### src/rtl/mem_lsu.sv
// mem_lsu: load/store unit driving a single-cycle word memory; sub-word stores use read-modify-write.
// Optional MISALIGN_TRAP_EN: misaligned half/word requests complete with resp_fault and no memory access.
module mem_lsu #(
  parameter int AW = 16
) (
  input  logic        clk,
  input  logic        rst,
  input  logic        req_valid,
  output logic        req_ready,
  input  logic        req_we,
  input  logic [1:0]  req_size,
  input  logic        req_unsigned,
  input  logic [31:0] req_addr,
  input  logic [31:0] req_wdata,
  output logic        resp_valid,
  output logic [31:0] resp_rdata,
  output logic        resp_fault,
  output logic        mem_enable,
  output logic        mem_read,
  output logic [31:0] mem_addr,
  output logic [31:0] mem_wdata,
  input  logic [31:0] mem_rdata
);
  typedef enum logic [2:0] {IDLE, RD, CAP, WR, FLT} state_t;
  state_t state, nxt;
  logic we_r, uns_r, acc, mis;
  logic [1:0] sz_r, lane_r;
  logic [15:0] wd_r, hsel;
  logic [7:0] bsel;
  logic [31:0] ext, merged;
  logic resp_valid_d, resp_fault_d, mem_enable_d, mem_read_d;
  logic [31:0] resp_rdata_d, mem_addr_d, mem_wdata_d;

  assign req_ready = state == IDLE;
  assign acc = req_valid && req_ready;
`ifdef MISALIGN_TRAP_EN
  assign mis = (req_size == 2'b01 && req_addr[0]) || (req_size[1] && req_addr[1:0] != 2'b00);
`else
  assign mis = 1'b0;
`endif

  always_ff @(posedge clk) begin
    if (rst) begin
      state      <= IDLE;
      we_r       <= 1'b0;
      uns_r      <= 1'b0;
      sz_r       <= 2'b00;
      lane_r     <= 2'b00;
      wd_r       <= 16'h0;
      resp_valid <= 1'b0;
      resp_fault <= 1'b0;
      resp_rdata <= 32'h0;
      mem_enable <= 1'b0;
      mem_read   <= 1'b0;
      mem_addr   <= 32'h0;
      mem_wdata  <= 32'h0;
    end else begin
      state      <= nxt;
      resp_valid <= resp_valid_d;
      resp_fault <= resp_fault_d;
      resp_rdata <= resp_rdata_d;
      mem_enable <= mem_enable_d;
      mem_read   <= mem_read_d;
      mem_addr   <= mem_addr_d;
      mem_wdata  <= mem_wdata_d;
      if (acc) begin
        we_r   <= req_we;
        uns_r  <= req_unsigned;
        sz_r   <= req_size;
        lane_r <= req_addr[1:0];
        wd_r   <= req_wdata[15:0];
      end
    end
  end

  // Word stores skip the read; only byte/half stores pass through CAP on their way to WR.
  always_comb begin
    nxt = state == IDLE ? (!acc ? IDLE : mis ? FLT : (req_we && req_size[1]) ? WR : RD)
        : state == RD   ? CAP
        : state == CAP  ? (we_r ? WR : IDLE)
        : IDLE;
  end

  always_comb begin
    bsel   = mem_rdata[{lane_r, 3'b000} +: 8];
    hsel   = mem_rdata[{lane_r[1], 4'b0000} +: 16];
    ext    = sz_r[1] ? mem_rdata
           : sz_r[0] ? {{16{!uns_r && hsel[15]}}, hsel}
           : {{24{!uns_r && bsel[7]}}, bsel};
    merged = mem_rdata;
    if (sz_r[0]) merged[{lane_r[1], 4'b0000} +: 16] = wd_r;
    else merged[{lane_r, 3'b000} +: 8] = wd_r[7:0];
    mem_enable_d = nxt == RD || nxt == WR;
    mem_read_d   = nxt == RD;
    mem_addr_d   = acc ? {{(32-AW){1'b0}}, req_addr[AW+1:2]} : mem_addr;
    mem_wdata_d  = acc ? req_wdata : state == CAP ? merged : mem_wdata;
    resp_valid_d = (state == CAP && !we_r) || state == WR || state == FLT;
    resp_fault_d = state == FLT;
    resp_rdata_d = (state == CAP && !we_r) ? ext : 32'h0;
  end
endmodule

### config.mk
export PLATFORM = asap7
export DESIGN_NAME = mem_lsu
export DESIGN_NICKNAME = d
export VERILOG_FILES = /design/src/rtl/mem_lsu.sv
export SDC_FILE = /design/constraint.sdc
export NUM_CORES = 1
export LEC_CHECK = 0
export ABC_AREA = 1
export BUFFER_PORTS_ARGS = -buffer_cell BUFx4_ASAP7_75t_R
export CAP_MARGIN = 20
export CORE_MARGIN = 0.5
export CORE_UTILIZATION = 54
export CORNER = TC
export CTS_CLUSTER_SIZE = 28
export DETAILED_ROUTE_END_ITERATION = 10
export HOLD_SLACK_MARGIN = 5.0
export PLACE_DENSITY_LB_ADDON = 0.3
export SKIP_LAST_GASP = 1
export SLEW_MARGIN = 0
export SYNTH_ARGS = -nofsm -noshare
export SYNTH_HDL_FRONTEND = slang
export SYNTH_SLANG_ARGS = --single-unit
### constraint.sdc
# times in ps, capacitances in fF
create_clock -name clk -period 308 [get_ports clk]
set_input_delay 30.8 -clock clk [delete_from_list [all_inputs] [get_ports clk]]
set_output_delay 30.8 -clock clk [all_outputs]
set_load 5 [all_outputs]
# Word level (Yosys, flattened, before mapping)

Index checks and enable logic that the tools add are counted.

Add/subtract/negate cells: 2
Equal/unequal tests: 6
Shift operators: 6
Multiplexer cells: 13
Bitwise logic cells: 1
Reduce and logical (&&, ||, !) cells: 13

Operator list:

| cell                                                  | number |
|---|---|
| two-way mux 32 bit                                    | 5 |
| bitwise mux 32 bit                                    | 2 |
| variable shift 16 x 7 -> 32 bit, first input constant | 1 |
| variable shift 8 x 7 -> 32 bit, first input constant  | 1 |
| indexed part select 16 x 7 -> 32 bit                  | 1 |
| indexed part select 32 x 6 -> 16 bit                  | 1 |
| indexed part select 32 x 6 -> 8 bit                   | 1 |
| indexed part select 8 x 7 -> 32 bit                   | 1 |
| negator 5 -> 7 bit                                    | 2 |
| two-way mux 2 bit                                     | 6 |
| == test 3 x 2 -> 1 bit, second input constant         | 2 |
| logical AND 1 bit                                     | 5 |
| == test 3 x 1 -> 1 bit, second input constant         | 1 |
| == test 3 bit, second input constant                  | 1 |
| zero test 3 bit                                       | 1 |
| logical OR 1 bit                                      | 3 |
| == test 2 x 1 -> 1 bit, second input constant         | 1 |
| == test 2 bit, second input constant                  | 1 |
| zero test 1 bit                                       | 2 |
| nonzero test 2 bit                                    | 1 |
| OR reduction 2 bit                                    | 1 |
| NOT 1 bit                                             | 1 |

Bits in registers: 109
Input port bits: 103
Output and inout bits: 101
Logic and storage cells: 54

# Longest topological paths before layout

Gate-level depths: netlist of the first run.

Depth after elaboration: 6
Mapped depth: 8
Mapped depth without buffers: 7

# Worst setup path after synthesis of the first run

Ideal clock, no wire load.

Path type: register -> register
Start point: register state[0]
End point: register resp_rdata[10]
Setup time: 21.0 ps
Arrival: 224.4 ps
Data required time: 287.0 ps
Setup slack: 62.6 ps
Stages on the path, launching flop included: 7
Buffers on the path: 2
Clock period less this slack: 245.4 ps
Cell sequence: DFFHQNx1 -> INVx2 -> OR4x1 -> BUFx2 -> BUFx3 -> AO21x1 -> AOI21x1

Cells in the longest elaborated chain, start to end: 4

Ends and longest elaborated chain:

| item                                | RTL line | source |
|---|---|---|
| start, declared                     | 25       | `state_t state, nxt;` |
| start signal, assigned              | 58       | `state <= nxt;` |
| == test 3 x 2 -> 1 bit              | 99       | `resp_rdata_d = (state == CAP && !we_r) ? ext : 32'h0;` |
| logical AND 1 bit                   | 99       |  |
| NOT 1 bit (no source line)          | n/a      |  |
| OR reduction 2 bit (no source line) | n/a      |  |
| end signal, assigned                | 61       | `resp_rdata <= resp_rdata_d;` |
| end, declared                       | 16       | `output logic [31:0] resp_rdata,` |

Every way passes these cells.
A chain may end at the register's enable or synchronous reset.

# Final worst setup path of the first run

Start point: register lane_r[0]
End point: register mem_wdata[16]

Cells in the longest elaborated chain, start to end: 6
Elaborated cells on any way between the ends: 7
Those cells by class: add/sub (1); shift (2); mux (4)

Ends and longest elaborated chain:

| item                                                                                         | RTL line | source |
|---|---|---|
| start, declared                                                                              | 27       | `logic [1:0] sz_r, lane_r;` |
| start signal, assigned                                                                       | 70       | `lane_r <= req_addr[1:0];` |
| negator 5 -> 7 bit *                                                                         | 92       | `else merged[{lane_r, 3'b000} +: 8] = wd_r[7:0];` |
| indexed part select 8 x 7 -> 32 bit / variable shift 8 x 7 -> 32 bit (equally long branches) | 92       |  |
| bitwise mux 32 bit *                                                                         | 92       |  |
| two-way mux 32 bit *                                                                         | 91       | `if (sz_r[0]) merged[{lane_r[1], 4'b0000} +: 16] = wd_r;` |
| two-way mux 32 bit * (2 in a row)                                                            | 96       | `mem_wdata_d = acc ? req_wdata : state == CAP ? merged : mem_wdata;` |
| end signal, assigned                                                                         | 65       | `mem_wdata <= mem_wdata_d;` |
| end, declared                                                                                | 21       | `output logic [31:0] mem_wdata,` |

Mark *: on every way between the ends. The rest lies on a longest branch, timed or not. The select of a mux whose other input is x is not followed.

==> key figures, run 1 <==
Power
  • Tot Pwr: ~1.3 mW
  • Pwr Density: 10400 nW/um^2
  • Peak VDD IR: between 0.003 and 0.004 V
  • Leakage: between 100 and 150 nW

Timing
  • Final setup fails: 0
  • Slew HR: a little under half
  • Final Max Tran Viols: 0
  • RSZ-0062 raised after global routing: true
  • Worst Max-Slew Pin Slew: 167.2 ps
  • Endpoints failing hold: 0
  • Setup skew after layout: just under 5 ps
  • Minimum clock period: 297.2 ps
  • Fmax: about 3400 MHz
  • Crit share post-route: a little over nine tenths

Global routing
  • First-pass GRT wire length: between 3 and 4 mm
  • Number of global-route vias before repair: 7400
  • Pin count of the biggest net entering global routing: 53
  • Global-route total usage across every layer: a little over an eighth
  • GRT overflow: 0

Critical path
  • Critical path startpoint category: flip-flop
  • CP required: 364 ps
  • Crit path capture type: flip-flop
  • Cell Chain, Critical Path: INVx1 > NOR2x1 > INVx1 > OAI21x1 > NAND2x1 > AOI21x1
  • Crit-path max FO: 9
  • WP data arrival: approximately 350 ps
  • Crit path kind: flip-flop to flip-flop
  • Most frequent CP cell: INVx1
  • Slowest cell on crit path: DFFHQNx1
  • Max stage delay on crit path: about 81 ps
  • R2R cell count: 6

Route
  • Drt first pass iters: 3
  • Vias: 7898
  • Routed WL: 2.184 mm
  • Average wire per standard cell: about 1.8 um
  • Wl on M2: 848 um
  • Routed wl M4: ~220 um
  • Wire length on M3: roughly 1.1 mm
  • # DRC: 0
  • Post-route ant nets: 0
  • Via density: 6.549
  • Initial DRC count: roughly 130

Logic synthesis
  • Post-synth top area share: a little under a third
  • Netlist cell types: 30
  • Dominant cell by count in the synthesized netlist: INVx1
  • Ys flop type: DFFHQNx1
  • Synthesized instance count: just over 800
  • Commonest cells in the netlist: INVx1, AOI21x1, DFFHQNx1
  • Avg Inst Size Synth: 0.1165 sq um
  • Yosys reg bits: roughly 110
  • Register area share after synthesis: 31.97%
  • Post-Syn Area: between 90 and 100 sq um
  • Synth area leaders: DFFHQNx1, AOI21x1, NAND2x1
  • Top cell type by total area after synthesis: DFFHQNx1
  • Ys async rst share: 0%
  • Yosys warning count: 1

Place
  • DP HPWL: between 1.5 and 2 mm
  • Port Buffers: approximately 170
  • Post-Place Cells: between 1000 and 1500
  • Placer congestion estimate: 0.5577

Final layout
  • Proportion of layout cells with a drive suffix above 1: 39.80%
  • Post-Layout Cell Count: around 1200
  • Ant diodes: 0
  • Final net count: approximately 1200
  • Area grow syn2layout: 30.13%

Floorplanning
  • Die Ht: 14.38 um
  • Starting Density: between 50% and 60%
  • Total die area: about 210 sq um
  • Core area: 176.5 sq um
  • # IOs: around 200
  • Row count: 49
  • Width of the die: about 14 um

Run status
  • Status: complete, no violations

Clock tree
  • H-tree depth: 3
  • Clock slew at reported path FFs: a little over 30 ps
  • Insertion delay to the later sink of the worst-skew pair: between 60 and 70 ps
  • CTS tree: built
  • CTS root buffer: BUFx4
  • CTS Buffer Depth: 2
  • Clock sink count: around 110
  • CTS Buf Count: 9

Hold path
  • Hold path cells: 4
  • HP Class: primary input to flip-flop

Job
  • Max-cap viol count: 0
## final timing paths
| check | from | endpoint | slack (ps) |
|---|---|---|---|
| worst max-delay path | lane_r[0]$_SDFFE_PP0P_ | mem_wdata[16]$_SDFFE_PP0P_ | 11 |
| worst min register to register | mem_wdata[19]$_SDFFE_PP0P_ | mem_wdata[19]$_SDFFE_PP0P_ | 66 |
| worst min-delay path | req_wdata[30] | mem_wdata[30]$_SDFFE_PP0P_ | 8 |
| worst max register to register | lane_r[0]$_SDFFE_PP0P_ | mem_wdata[16]$_SDFFE_PP0P_ | 11 |
## flip-flops by register name, summed over array words and instances, names as in the netlist
signal / count
state: 2
we_r: 1
uns_r: 1
sz_r: 2
wd_r: 16
resp_rdata: 32
mem_read: 1
mem_addr: 16
lane_r: 2
resp_valid: 1
mem_wdata: 32
## logic make-up after synthesis
group,Yosys count,share of synthesized area (%)
AND/OR/NAND/NOR,199,18.20
flip-flops,106,31.97
AO/OA/AOI/OAI,320,37.44
other,1,0.04524
buffers and inverters,204,12.35
## metrics by stage
step / cell area, sq um / setup WS [ps] / util, % / TNS, ps / hold WS (ps)
2_1_floorplan: 97.39 / 62.61 / - / 0 / 39.00
3_3_place_gp: 113.7 / 19.22 / 64.42 / 0 / 64.92
3_5_place_dp: 113.7 / 17.25 / 64.42 / 0 / 65.49
4_1_cts: 125.3 / 12.14 / 70.98 / 0 / 5.225
5_1_grt: 125.8 / -1.961 / 71.30 / -5.018 / 5.456
6_report: 125.8 / 10.83 / 71.30 / 0 / 8.196
## cell type report
cell class / count / area (sq um)
Multi-Input combinational cell: 519 / 53.86
Fill cell: 889 / 50.64
Sequential cell: 106 / 30.91
Timing Repair Buffer: 323 / 29.19
Inverter: 127 / 5.657
Tap cell: 98 / 2.858
Clock buffer: 14 / 2.187
Tie cell: 17 / 0.7436
Clock inverter: 2 / 0.4228
## layer usage
metal | share of wire (%) | global-route usage, % | vias up
M7 | 0 | 0 | -
M6 | 0 | 0 | 0
M5 | 2.8 | 3.354 | 0
M4 | 9.9 | 3.662 | 87
M3 | 48 | 25.45 | 478
M2 | 39 | 31.24 | 4138
M1 | - | - | 3195
## what timing repair did
action / CTS / global route
resized for setup: 0 / 1
endpoints found under the hold margin: 84 / 6
setup buffers: 0 / 1
endpoints found under the setup margin: 0 / 22
hold buffers: 123 / 5
## cell usage in the layout (no fill, tap or decap), drive strengths merged
master	count
INV	128
NOR2	38
OR3	15
AOI211	22
AOI221	7
AND3	2
NAND2	105
AO21	77
OA21	56
OR2	1
OR4	1
TIELO	17
BUF	337
DFFHQN	106
AND2	37
AO22	2
AOI21	112
CKINVDC	1
OA211	1
OAI21	43
## worst max-delay path: cells and delay by family, from the launching register on
family	cells	cell delay [ps]
AO/OA/AOI/OAI	2	37
buffers and inverters	2	99
flip-flops	1	81
AND/OR/NAND/NOR	2	65
## power breakdown
group	leakage [nW]	internal, mW	switching [mW]
clock	3.29	0.145	0.142
sequential	23.7	0.463	0.0266
combinational	85.2	0.224	0.308
total	112	0.832	0.476
No activity file was read; power rests on OpenSTA's default activity.
==> run 2: changes to the inputs <==
--- a/config.mk
+++ b/config.mk
@@ -6,7 +6,7 @@
 export NUM_CORES = 1
 export LEC_CHECK = 0
 export ABC_AREA = 1
-export BUFFER_PORTS_ARGS = -buffer_cell BUFx4_ASAP7_75t_R
+export BUFFER_PORTS_ARGS = -buffer_cell BUFx3_ASAP7_75t_R
 export CAP_MARGIN = 20
 export CORE_MARGIN = 0.5
 export CORE_UTILIZATION = 54
==> run 2 against run 1 <==
  * Maximum frequency down 2.6%
  * Power up 2.0%
  * Register-to-register slack worse by 8 ps
  * Clock skew up 0.45 ps
  * Largest cell class unchanged
  * Via count up 4.4%
  * Non-clock buffer count up 56
  * Cell area up 1.3%
  * Critical path type unchanged
  * Combinational power about the same
  * Wire length up 4.7%
  * Count of clock-buffer cells in the layout up 2
==> key figures, run 2 (synthesized netlist as in run 1, its figures left out) <==
Final layout
  • Final net count: 1262 (was 1206)
  • Utilization after layout: 72.21% (was 71.30%)
  • Proportion of layout cells with a drive suffix above 1: 42.61% (was 39.80%)
  • Post-Layout Cell Count: 1262 (was 1206)
  • Ant diodes: 0 (unchanged)
  • Most frequent cells in the layout: BUFx3, BUFx2, INVx1, AOI21x1, DFFHQNx1 (was BUFx4, BUFx2, INVx1, AOI21x1, DFFHQNx1)
  • Biggest regs: mem_wdata (32), resp_rdata (32) (unchanged)
  • Area grow syn2layout: 31.77% (was 30.13%)
  • Leading cell type in the layout, fill and taps excluded: BUFx3 (was BUFx4)

Clock tree
  • CTS root buffer: BUFx4 (unchanged)
  • Clock slew at reported path FFs: 31 ps (about the same)
  • Clock sink count: 106 (unchanged)
  • CTS tree: built (unchanged)
  • Insertion delay to the later sink of the worst-skew pair: 69 ps (was 68 ps)
  • CTS Buf Count: 9 (unchanged)
  • H-tree depth: 3 (unchanged)
  • CTS Buffer Depth: 2 (unchanged)

Floorplanning
  • Total die area: 206.8 sq um (unchanged)
  • Row count: 49 (unchanged)
  • Die Ht: 14.38 um (unchanged)
  • # IOs: 204 (unchanged)
  • Core area: 176.5 sq um (unchanged)
  • Width of the die: 14.38 um (unchanged)
  • Starting Density: 54.80% (unchanged)

Timing
  • RSZ-0062 raised after global routing: false (was true)
  • Minimum clock period: 305.3 ps (was 297.2 ps)
  • Final Max Tran Viols: 0 (unchanged)
  • Hold slack: 6.703 ps (was 8.196 ps)
  • Endpoints failing hold: 0 (unchanged)
  • Fmax: 3276 MHz (was 3365 MHz)
  • Final setup fails: 0 (unchanged)
  • Crit share post-route: 99.11% (was 96.48%)
  • Slew HR: 44.74% (was 47.76%)
  • Worst Max-Slew Pin Slew: 176.8 ps (was 167.2 ps)
  • Setup skew after layout: 5.292 ps (was 4.840 ps)
  • Total Neg Setup Slack: 0 ps (unchanged)

Power
  • Peak VDD IR: 0.003943 V (was 0.003665 V)
  • Leakage: 113.4 nW (was 112.2 nW)
  • Pwr Density: 10480 nW/um^2 (was 10400 nW/um^2)

Run status
  • Status: complete, no violations (unchanged)

Route
  • Routed wl M4: 233 um (was 217 um)
  • Initial DRC count: 176 (was 128)
  • Via density: 6.532 (was 6.549)
  • Wl on M2: 856 um (was 848 um)
  • Vias: 8244 (was 7898)
  • Routed WL: 2.287 mm (was 2.184 mm)
  • Post-route ant nets: 0 (unchanged)
  • Wire length on M3: 1.131 mm (was 1.056 mm)
  • # DRC: 0 (unchanged)
  • Drt first pass iters: 2 (was 3)
  • Average wire per standard cell: 1.812 um (was 1.811 um)

Place
  • Port Buffers: 172 (unchanged)
  • Post-Place Cells: 1062 (was 1061)
  • Placer congestion estimate: 0.5511 (was 0.5577)
  • DP HPWL: 1.559 mm (was 1.566 mm)

Critical path
  • Crit path capture type: flip-flop (unchanged)
  • Buf/Inv on CP: 5 (was 2)
  • Crit-path max FO: 30 (was 9)
  • CP required: 365 ps (was 364 ps)
  • Crit path kind: flip-flop to flip-flop (unchanged)
  • R2R cell count: 8 (was 6)
  • Cell Chain, Critical Path: BUFx6f > INVx5 > NOR2x2 > BUFx4f > AOI221x1 > BUFx2 > AOI21x1 > BUFx2 (was INVx1 > NOR2x1 > INVx1 > OAI21x1 > NAND2x1 > AOI21x1)
  • WP data arrival: 362 ps (was 353 ps)
  • Worst setup endpoint: resp_rdata[10]$_SDFF_PP0_ (was mem_wdata[16]$_SDFFE_PP0P_)
  • Max stage delay on crit path: 63 ps (was 81 ps)
  • Most frequent CP cell: BUFx2 (was INVx1)
  • Flop2flop setup slack: 3 ps (was 11 ps)
  • Slowest cell on crit path: DFFHQNx1 (unchanged)
  • Critical path startpoint category: flip-flop (unchanged)
  • Cell family with most CP delay: buffers and inverters (unchanged)
  • R2r endpoint: resp_rdata[10]$_SDFF_PP0_ (was mem_wdata[16]$_SDFFE_PP0P_)
  • CP startpoint: lane_r[1]$_SDFFE_PP0P_ (was lane_r[0]$_SDFFE_PP0P_)
  • CP Depth: 8 (was 6)
  • Critical R2R Launch: lane_r[1]$_SDFFE_PP0P_ (was lane_r[0]$_SDFFE_PP0P_)

Hold path
  • HP Class: primary input to flip-flop (unchanged)

Global routing
  • First-pass GRT wire length: 3.674 mm (was 3.567 mm)
  • Pin count of the biggest net entering global routing: 53 (unchanged)
  • GRT overflow: 0 (unchanged)
  • Number of global-route vias before repair: 7820 (was 7400)
  • Global-route total usage across every layer: 13.58% (was 13.05%)

Job
  • Max-cap viol count: 0 (unchanged)
==> run 2: cell types whose count changed in the layout (fill, tap and decap cells not counted), sizes merged <==
cell	before	now
BUF	337	395
CKINVDC	1	0
INV	128	127
==> run 2: worst min-delay path by stage <==
| stage | start | to | slack, ps | cells past startpoint |
|---|---|---|---|---|
| after floorplan | req_size[0] | sz_r[0]$_SDFFE_PP0P_ | 39 | 1 |
| after global placement | req_wdata[28] | mem_wdata[28]$_SDFFE_PP0P_ | 56 | 3 |
| after detailed placement | req_addr[10] | mem_addr[8]$_SDFFE_PP0P_ | 57 | 2 |
| after CTS | mem_rdata[29] | resp_rdata[29]$_SDFF_PP0_ | 5 | 4 |
| after global routing | mem_rdata[30] | resp_rdata[30]$_SDFF_PP0_ | 5 | 4 |
| final | mem_rdata[30] | resp_rdata[30]$_SDFF_PP0_ | 7 | 4 |
==> run 2: stage by stage <==
step / setup slack [ps] / total power, mW / cell area [sq um]
4_1_cts: 8.391 / 1.330 / 126.9
5_1_grt: 0.5941 / 1.373 / 127.4
3_5_place_dp: 17.99 / 0.9926 / 111.2
3_3_place_gp: 20.72 / 0.9904 / 111.2
2_1_floorplan: 62.61 / 0.8926 / 97.39
6_report: 2.749 / 1.335 / 127.4
==> run 2: what timing repair did <==
| item | in CTS | in global routing |
|---|---|---|
| endpoints found under the setup margin | 0 | 21 |
| hold buffers | 179 | 4 |
| setup buffers | 0 | 1 |
| resized for setup | 0 | 1 |
| hold endpoints to repair | 104 | 4 |
==> run 2: worst reg2reg max path: cells and delay by family (launching register included) <==
| kind | cells | stage delay (ps) |
|---|---|---|
| compound gates | 2 | 54 |
| buf+inv | 5 | 156 |
| simple gates | 1 | 21 |
| flops | 1 | 63 |
==> run 2: routing by layer <==
layer  up-vias  global-route usage (%)  part of all wire, %
M2        4308                   31.21                   37
M7           -                       0                    0
M4          92                   3.833                   10
M5           0                   3.256                  2.9
M1        3307                       -                    -
M3         537                   27.73                   49
M6           0                       0                    0
==> run 2: area by class of cell <==
type,instances,area (sq um)
clock buffer,16,2.697
fill,870,49.05
inverter,127,5.657
multi-input combinational,519,53.80
sequential,106,30.91
tap,98,2.858
tie,17,0.7436
timing repair buffer,379,30.75
==> run 2: power breakdown <==
group	total [mW]	switching, mW	leakage, nW	internal (mW)
registers	0.490	0.0266	23.7	0.464
logic	0.533	0.312	85.8	0.221
clock network	0.312	0.137	3.80	0.175
total	1.34	0.476	113	0.859
==> run 3: changes to the inputs <==
--- a/config.mk
+++ b/config.mk
@@ -5,11 +5,10 @@
 export SDC_FILE = /design/constraint.sdc
 export NUM_CORES = 1
 export LEC_CHECK = 0
-export ABC_AREA = 1
 export BUFFER_PORTS_ARGS = -buffer_cell BUFx3_ASAP7_75t_R
 export CAP_MARGIN = 20
 export CORE_MARGIN = 0.5
-export CORE_UTILIZATION = 54
+export CORE_UTILIZATION = 53
 export CORNER = TC
 export CTS_CLUSTER_SIZE = 28
 export DETAILED_ROUTE_END_ITERATION = 10
==> run 3 against run 2 <==
  * Maximum frequency is 6.8% higher
  * Global-route usage is 0.31 points lower
  * Synthesized area is 11% lower
  * Final cell count is 16% lower
  * Wire length is 7.3% lower
  * First-iteration DRC count is 28% higher
  * Non-clock buffer count is 58 lower
==> key figures, run 3 <==
Logic synthesis
  • Register area share after synthesis: 35.76% (was 31.97%)
  • Ys async rst share: 0% (unchanged)
  • XOR/XNOR share of the synthesized area: 0% (unchanged)
  • Synthesized instance count: 692 (was 830)
  • Avg Inst Size Synth: 0.1249 sq um (was 0.1165 sq um)
  • Largest family of logic cells by synthesized area: compound AO/OA/AOI/OAI gates (unchanged)
  • Yosys reg bits: 106 (unchanged)
  • Post-synth top area share: 35.76% (was 31.97%)
  • Dominant cell by count in the synthesized netlist: DFFHQNx1 (was INVx1)
  • Synth area leaders: DFFHQNx1, OA211x2, AO21x1 (was DFFHQNx1, AOI21x1, NAND2x1)
  • Post-Syn Area: 86.43 sq um (was 96.70 sq um)
  • Commonest cells in the netlist: DFFHQNx1, INVx1, OA211x2 (was INVx1, AOI21x1, DFFHQNx1)
  • Yosys warning count: 1 (unchanged)
  • Simple-Gate Fraction of Synth Area: 16.57% (was 18.20%)
  • Top cell type by total area after synthesis: DFFHQNx1 (unchanged)
  • Ys flop type: DFFHQNx1 (unchanged)
  • Post-synthesis compound-gate area fraction: 34.26% (was 37.44%)
  • Netlist cell types: 33 (was 30)
  • Adder-cell share of the synthesized area: 0% (unchanged)

Clock tree
  • Clock slew at reported path FFs: 33 ps (was 31 ps)
  • CTS resizes: 0 (unchanged)
  • H-tree depth: 3 (unchanged)
  • Insertion delay to the later sink of the worst-skew pair: 69 ps (about the same)
  • Setup bufs post-CTS: 0 (unchanged)
  • CTS Buffer Depth: 2 (unchanged)
  • Clock sink count: 106 (unchanged)
  • CTS tree: built (unchanged)
  • CTS root buffer: BUFx4 (unchanged)
  • CTS Buf Count: 9 (unchanged)

Critical path
  • Critical path startpoint category: flip-flop (unchanged)
  • Crit path kind: flip-flop to flip-flop (unchanged)
  • Crit-path max FO: 21 (was 30)
  • CP required: 373 ps (was 365 ps)
  • Flop2flop setup slack: 22 ps (was 3 ps)
  • Crit path capture type: flip-flop (unchanged)
  • WP data arrival: 351 ps (was 362 ps)

Route
  • Routed WL: 2.119 mm (was 2.287 mm)
  • Drt first pass iters: 4 (was 2)
  • Wire length on M3: 1.076 mm (was 1.131 mm)
  • Via density: 7.090 (was 6.532)
  • Wl on M2: 671 um (was 856 um)
  • Routed wl M4: 247 um (was 233 um)
  • Vias: 7508 (was 8244)
  • Post-route ant nets: 0 (unchanged)
  • Initial DRC count: 225 (was 176)
  • # DRC: 0 (unchanged)
  • Average wire per standard cell: 2.001 um (was 1.812 um)

Floorplanning
  • Row count: 47 (was 49)
  • Total die area: 189.6 sq um (was 206.8 sq um)
  • Width of the die: 13.77 um (was 14.38 um)
  • Starting Density: 53.67% (was 54.80%)
  • # IOs: 204 (unchanged)
  • Die Ht: 13.77 um (was 14.38 um)
  • Core area: 161.0 sq um (was 176.5 sq um)

Place
  • Placer congestion estimate: 0.5766 (was 0.5511)
  • DP HPWL: 1.477 mm (was 1.559 mm)
  • Placed inst area: 99.45 sq um (was 111.2 sq um)
  • Port Buffers: 172 (unchanged)

Global routing
  • GRT overflow: 0 (unchanged)
  • Pin count of the biggest net entering global routing: 46 (was 53)
  • Number of global-route vias before repair: 6887 (was 7820)
  • First-pass GRT wire length: 3.264 mm (was 3.674 mm)
  • Global-route total usage across every layer: 13.27% (was 13.58%)

Timing
  • Endpoints failing hold: 0 (unchanged)
  • Worst Max-Slew Pin Slew: 157.7 ps (was 176.8 ps)
  • Fmax: 3500 MHz (was 3276 MHz)
  • Minimum clock period: 285.7 ps (was 305.3 ps)
  • Crit share post-route: 92.76% (was 99.11%)
  • Total Neg Setup Slack: 0 ps (unchanged)
  • RSZ-0062 raised after global routing: false (unchanged)
  • Setup skew after layout: 5.645 ps (was 5.292 ps)
  • Final setup fails: 0 (unchanged)
  • Slew HR: 50.72% (was 44.74%)
  • Final Max Tran Viols: 0 (unchanged)

Final layout
  • Fin area: 112.0 sq um (was 127.4 sq um)
  • Most frequent cells in the layout: BUFx3, BUFx2, DFFHQNx1, INVx1, OA211x2 (was BUFx3, BUFx2, INVx1, AOI21x1, DFFHQNx1)
  • Leading cell type in the layout, fill and taps excluded: BUFx3 (unchanged)
  • Area grow syn2layout: 29.57% (was 31.77%)
  • FF/Latch Area: 30.91 sq um (unchanged)
  • Ant diodes: 0 (unchanged)
  • Area of the multi-input gates: 43.93 sq um (was 53.80 sq um)
  • Final net count: 1063 (was 1262)
  • Proportion of layout cells with a drive suffix above 1: 58.34% (was 42.61%)
  • Filler instances: 783 (was 870)
  • Biggest regs: mem_wdata (32), resp_rdata (32) (unchanged)

Power
  • Peak VDD IR: 0.003894 V (was 0.003943 V)
  • Pwr Density: 10770 nW/um^2 (was 10480 nW/um^2)
  • Leakage: 109.1 nW (was 113.4 nW)

Run status
  • Status: complete, no violations (unchanged)

Job
  • Max-cap viol count: 0 (unchanged)

Hold path
  • HP Class: primary input to flip-flop (unchanged)
## run 3: path summary, 6_finish.rpt
check / from / depth (start not counted) / end
worst max-delay path: state[0]$_SDFF_PP0_ / 4 / mem_wdata[24]$_SDFFE_PP0P_
worst min register to register: mem_wdata[12]$_SDFFE_PP0P_ / 2 / mem_wdata[12]$_SDFFE_PP0P_
worst min-delay path: mem_rdata[8] / 4 / resp_rdata[8]$_SDFF_PP0_
worst max register to register: state[0]$_SDFF_PP0_ / 4 / mem_wdata[24]$_SDFFE_PP0P_
## run 3: area by class of cell
class                           instances  share of cell area, %
Tie cell                               17                 0.6640
Sequential cell                       106                  27.60
Clock buffer                           13                  1.888
Clock inverter                          3                 0.5208
Inverter                              105                  4.179
Multi-Input combinational cell        400                  39.23
Tap cell                               94                  2.448
Timing Repair Buffer                  321                  23.47
## run 3: worst max-delay path, cell delays in order, from the launching register on
cell	delay [ps]
DFFHQNx1	85
NAND3x2	42
NOR2x1	48
BUFx3	52
AO222x2	49
## run 3: logic make-up (layout without fill, tap and decap cells)
logic type,after synthesis,count (layout)
AOI/OAI and AO/OA,243,243
buffers and inverters,185,442
and+or+nand+nor,157,157
DFF,106,106
other,1,17
## run 3: stage by stage
| step | cells | hold WS (ps) | setup WS (ps) | utilization, % | total power [mW] |
|---|---|---|---|---|---|
| after floorplan | 708 | 27.27 | 80.37 | - | 0.8192 |
| after global placement | 908 | 51.48 | 36.51 | 61.76 | 0.8919 |
| after detailed placement | 908 | 51.51 | 30.09 | 61.76 | 0.8961 |
| after CTS | 1038 | 5.158 | 24.34 | 68.59 | 1.198 |
| after global routing | 1059 | 5.027 | 12.88 | 69.54 | 1.235 |
| final | 1059 | 6.905 | 22.29 | 69.54 | 1.207 |
## run 3: what timing repair did
action	in CTS	in global routing
endpoints found under the setup margin	0	0
hold buffers	114	21
hold endpoints to repair	80	21
## run 3: metal layers
| layer | vias to the layer above | global-route usage, % |
|---|---|---|
| M4 | 159 | 3.568 |
| M5 | 2 | 5.684 |
| M3 | 579 | 27.20 |
| M1 | 2915 | - |
| M6 | 0 | 0 |
| M2 | 3853 | 28.07 |
| M7 | - | 0 |
## run 3: power by group
part	total, mW	leakage, nW	switching [mW]	internal (mW)
clock network	0.294	3.43	0.150	0.145
logic	0.426	81.9	0.230	0.196
registers	0.486	23.7	0.0244	0.462
total	1.21	109	0.404	0.802
